$ cat src/rtl/ps2_key_counter.sv
// PS/2 keyboard front end: frame receiver, make/break/typematic decoder
// and an 8-bit count of distinct key presses for the BCD display path.
module ps2_key_counter #(
    parameter int SYNC_STAGES = 3,
    parameter int TIMEOUT     = 50000
) (
    input  logic       clk,
    input  logic       rst,
    input  logic       ps2_clk,
    input  logic       ps2_data,
    output logic [7:0] o_key,
    output logic       o_pressed,
    output logic [7:0] o_count,
    output logic       o_valid,
    output logic [7:0] o_data,
    output logic       o_err
);

    localparam int TW = $clog2(TIMEOUT + 1);

    typedef enum logic [1:0] {IDLE, HELD, BREAK} key_state_t;

    logic [SYNC_STAGES-1:0] clk_sync;
    logic [SYNC_STAGES-1:0] data_sync;
    logic                   clk_prev;
    logic                   fall;
    logic                   data_s;
    logic                   frame_ok;
    logic [3:0]             bit_cnt;
    logic [9:0]             shift;
    logic [TW-1:0]          idle_cnt;
    key_state_t             state;

    always_ff @(posedge clk) begin
        if (rst) begin
            clk_sync  <= '1;
            data_sync <= '1;
            clk_prev  <= 1'b1;
        end else begin
            clk_sync  <= {clk_sync[SYNC_STAGES-2:0], ps2_clk};
            data_sync <= {data_sync[SYNC_STAGES-2:0], ps2_data};
            clk_prev  <= clk_sync[SYNC_STAGES-1];
        end
    end

    assign fall   = clk_prev & ~clk_sync[SYNC_STAGES-1];
    assign data_s = data_sync[SYNC_STAGES-1];

    // After ten shifts: shift[0] is the start bit, [8:1] the data, [9] the parity.
    assign frame_ok = ~shift[0] & (^shift[9:1]) & data_s;

    always_ff @(posedge clk) begin
        if (rst) begin
            bit_cnt  <= 4'd0;
            shift    <= 10'd0;
            idle_cnt <= '0;
            o_valid  <= 1'b0;
            o_err    <= 1'b0;
            o_data   <= 8'd0;
        end else begin
            o_valid <= 1'b0;
            o_err   <= 1'b0;
            if (fall) begin
                idle_cnt <= '0;
                if (bit_cnt == 4'd10) begin
                    bit_cnt <= 4'd0;
                    o_valid <= frame_ok;
                    o_err   <= ~frame_ok;
                    if (frame_ok) begin
                        o_data <= shift[8:1];
                    end
                end else begin
                    shift   <= {data_s, shift[9:1]};
                    bit_cnt <= bit_cnt + 4'd1;
                end
            end else if (bit_cnt != 4'd0) begin
                // A stalled partial frame is dropped silently.
                if (idle_cnt == TW'(TIMEOUT - 1)) begin
                    bit_cnt  <= 4'd0;
                    idle_cnt <= '0;
                end else begin
                    idle_cnt <= idle_cnt + TW'(1);
                end
            end else begin
                idle_cnt <= '0;
            end
        end
    end

    always_ff @(posedge clk) begin
        if (rst) begin
            state     <= IDLE;
            o_key     <= 8'd0;
            o_pressed <= 1'b0;
            o_count   <= 8'd0;
        end else if (o_valid && o_data != 8'hE0) begin
            case (state)
                IDLE: begin
                    if (o_data == 8'hF0) begin
                        state <= BREAK;
                    end else begin
                        o_key     <= o_data;
                        o_pressed <= 1'b1;
                        o_count   <= o_count + 8'd1;
                        state     <= HELD;
                    end
                end
                HELD: begin
                    if (o_data == 8'hF0) begin
                        state <= BREAK;
                    end else if (o_data != o_key) begin
                        o_key   <= o_data;
                        o_count <= o_count + 8'd1;
                    end
                end
                BREAK: begin
                    o_pressed <= 1'b0;
                    state     <= IDLE;
                end
                default: state <= IDLE;
            endcase
        end
    end

endmodule
$ cat config.mk
export PLATFORM = ihp-sg13g2
export DESIGN_NAME = ps2_key_counter
export DESIGN_NICKNAME = d
export VERILOG_FILES = /design/src/rtl/ps2_key_counter.sv
export SDC_FILE = /design/constraint.sdc
export NUM_CORES = 1
export LEC_CHECK = 0
export BUFFER_PORTS_ARGS = -buffer_cell sg13g2_buf_2
export CAP_MARGIN = 25
export CORE_ASPECT_RATIO = 1.4
export CORE_MARGIN = 30
export CORE_UTILIZATION = 30
export DETAILED_ROUTE_END_ITERATION = 10
export PLACE_DENSITY_LB_ADDON = 0.3
export SLEW_MARGIN = 15
export SYNTH_ARGS = -nofsm -noshare
export SYNTH_HDL_FRONTEND = slang
export SYNTH_SLANG_ARGS = --single-unit
$ cat constraint.sdc
create_clock -name clk -period 2.1 [get_ports clk]
set_clock_uncertainty 0.05 [all_clocks]
set_input_delay 0.105 -clock clk [delete_from_list [all_inputs] [get_ports clk]]
set_output_delay 0.105 -clock clk [all_outputs]
set_load 0.1 [all_outputs]
==> results.md <==
* Status: finished with violations
* Failing checks: max-fanout violations
* Max-fanout violation count at 1
* DR vias/cell at around 5.2
* Power, Total at roughly 3400 uW
* Power Density at about 440 mW/mm^2
* Final setup fails at 0
* Routed WL at roughly 9.8 mm
* Routed length per instance at 20.7 um
* CP max-delay cell: dfrbpq_1
* Row count at 44
* Placed cell count at 440
* Post-synthesis sequential area ratio at a little over half
* Post-synth design cell area at between 0.006 and 0.007 sq mm
* Slew @ Worst Pin at around 340 ps
* Initial antenna violation count at 0
* Gate Count Post-Synth at approximately 340
* Fmax at 0.654 GHz
* Register share of total power at between 50% and 60%
* Port Buffers at 30
* Layout cell share with drive strength beyond 1 at between 10% and 20%
* Post-DP HPWL at roughly 7.4 mm
* Largest net degree at the start of global routing at 17
* Routed Antenna Nets at 0
* Flops & latches, synth at 66
* Synth Flop Type: dfrbpq_1
* Non-Filler Instances at 473
* Die W at 180 um
* Clock Path Buffers at 2
* Via count at 2481
* Avg Cell Area, Syn at between 15 and 20 sq um
* Gpl congestion at ~0.5
* Relative slew slack at a little under nine tenths
* # resized after CTS at 0
* Die Footprint at 0.0410 sq mm
* Leak pwr at ~0.8 uW
* Buf/Inv on CP at 2
* Final min period at about 1500 ps
* CP most frequent cell: buf_1
* CTS buffer count at 17
* Clock share of power at between 40% and 50%
* Diodes inserted at 0
* Worst path required time at ~2200 ps
* Fin. Hold Viols at 0
* Setup tns final at 0 ps
* Crit-path max cell delay at between 200 and 300 ps
* Hold WS at about 63 ps
* RSZ-0062 raised after global routing: no
* Maximum fanout along the worst path at 7
* CTS tree: built
* Grt total ovfl at 0
* Worst VDD drop at ~3600 uV
* Area delta synth->final at 26.1%
* Worst-Skew Late Latency at around 290 ps
* Remaining DRCs at 0
* Pint at roughly 2900 uW
* Initial Util at between 30% and 40%
* Crit share post-route at between 70% and 80%
* Top Ports at 31
* First-pass GRT wire length at 15.8 mm
* Die height at 228 um
* Synth unique cells at 29
* Vias in the first global route at about 2500
* Crit path cell chain: xnor2_1, nand4_1, nor3_2, buf_1, buf_1, nor3_1, mux2_1
* Max Cap Viol at 0
* CTS sink count at 66
* Post-layout nets at ~470
* Worst setup EP type: flop
* Arrival @ worst endpoint at 1660 ps
* Clock transition at the registers of the reported paths at ~30 ps
* GR Util All Layers at approximately 3.5%
* Synth warn at 1
* Delay-heaviest family, CP: simple AND/OR/NAND/NOR gates
* Root Driver: buf_8
* H-tree Lvls at 4
* First drt pass iteration count at 4
* Startpoint Class: flop
* Area of the core at roughly 0.020 sq mm
* Net Switching at roughly 510 uW
* Crit path kind: reg -> reg
* Tap cells at 0
* Iteration-0 DRC count of the detailed router at about 120
* Worst hold path class: in -> reg
* Combinational power share at 1.6%
* Final slew viol count at 0
* Switching share of power at between 10% and 20%
-- per-stage QoR --
stage | area [sq um] | worst slack [ps] | utilization [%]
final | 7610 | 572 | 38.3
after global routing | 7610 | 446 | 38.3
after CTS | 7610 | 599 | 38.3
after detailed placement | 6750 | 619 | 34.0
after global placement | 6750 | 633 | 34.0
after floorplan | 6510 | 605 | -
-- final cells by class --
cell class                      instances  area, sq um
Sequential cell                        66         3230
Tie cell                               66          479
Fill cell                            1262        12300
Clock buffer                           17          749
Inverter                                7         38.1
Timing Repair Buffer                   51          443
Multi-Input combinational cell        252         2590
Clock inverter                         14         76.2
-- layout by cell type (no fill, tap or decap), drive strengths merged --
| cell | n |
|---|---|
| xor2 | 7 |
| mux2 | 16 |
| nor3 | 8 |
| nor4 | 7 |
| xnor2 | 25 |
| nand3 | 21 |
| a21oi | 29 |
| nand4 | 9 |
| dfrbpq | 66 |
| inv | 21 |
| dlygate4sd3 | 2 |
| a22oi | 1 |
| tiehi | 66 |
| or3 | 3 |
| and2 | 3 |
| nand2b | 5 |
| buf | 66 |
| nand2 | 33 |
| o21ai | 13 |
| nor2b | 33 |
| nor2 | 27 |
| nand3b | 2 |
| or2 | 8 |
| and4 | 2 |
-- state kept, by name, indices dropped and copies added (netlist names) --
register   flops
clk_prev       1
o_err          1
state          2
shift         10
o_data         8
data_sync      3
clk_sync       3
idle_cnt      16
o_key          8
o_pressed      1
o_count        8
o_valid        1
bit_cnt        4
-- what timing repair did --
action,in CTS,in global routing
hold buffers,2,0
hold endpoints to repair,2,0
setup buffers,0,0
-- synth_stat cells, drive strengths merged, types with 3 or more instances --
cell / number / area, sq um
nand2: 33 / 243
nor3: 8 / 94.3
o21ai: 13 / 118
or2: 8 / 72.6
and2: 3 / 27.2
buf: 16 / 163
inv: 7 / 38.1
xnor2: 25 / 363
mux2: 16 / 290
a21oi: 29 / 263
nor4: 7 / 87.1
nand4: 9 / 98.0
nand2b: 5 / 45.4
nor2: 27 / 196
dfrbpq: 66 / 3230
xor2: 7 / 102
nand3: 21 / 191
nor2b: 33 / 299
or3: 3 / 38.1
-- routing by layer --
| metal | wire length (um) | track usage, % | vias up |
|---|---|---|---|
| Metal1 | - | - | 1397 |
| Metal2 | 5800 | 9.71 | 1050 |
| Metal3 | 3830 | 4.78 | 34 |
| Metal4 | 165 | 0 | 0 |
| Metal5 | 0 | 0 | - |
-- power groups by stage --
stage | clock network, uW | registers (uW) | logic, uW
2_1_floorplan | 0 | 1720 | 33.1
3_5_place_dp | 0 | 1720 | 50.0
4_1_cts | 1660 | 1700 | 52.4
6_report | 1620 | 1700 | 53.3
3_3_place_gp | 0 | 1710 | 49.9
5_1_grt | 1720 | 1700 | 61.5
-- logic make-up after synthesis --
kind of cell              share of synthesized area [%]
AOI/OAI and AO/OA                                  6.49
DFF                                                53.6
xor gates and xnor gates                           7.70
other                                             0.120
muxes                                              4.81
buffers and inverters                              3.34
and+or+nand+nor                                    24.0
-- worst reg2reg max path, stage by stage, from the launching register on --
cell      delay [ps]
dfrbpq_1         250
xnor2_1          120
nand4_1          230
nor3_2           180
buf_1            170
buf_1            190
nor3_1            90
mux2_1           140
-- final timing paths --
| path | start | endpoint | slack [ps] | depth (start not counted) |
|---|---|---|---|---|
| worst min-delay path | rst | idle_cnt[1]$_SDFF_PP0_ | 60 | 3 |
| worst max-delay path | o_data[7]$_SDFFE_PP0P_ | o_count[3]$_SDFFE_PP0P_ | 570 | 7 |
| worst min register to register | clk_sync[0]$_SDFF_PP1_ | clk_sync[1]$_SDFF_PP1_ | 230 | 1 |
| worst max register to register | o_data[7]$_SDFFE_PP0P_ | o_count[3]$_SDFFE_PP0P_ | 570 | 7 |
No activity file was read; power rests on OpenSTA's default activity.
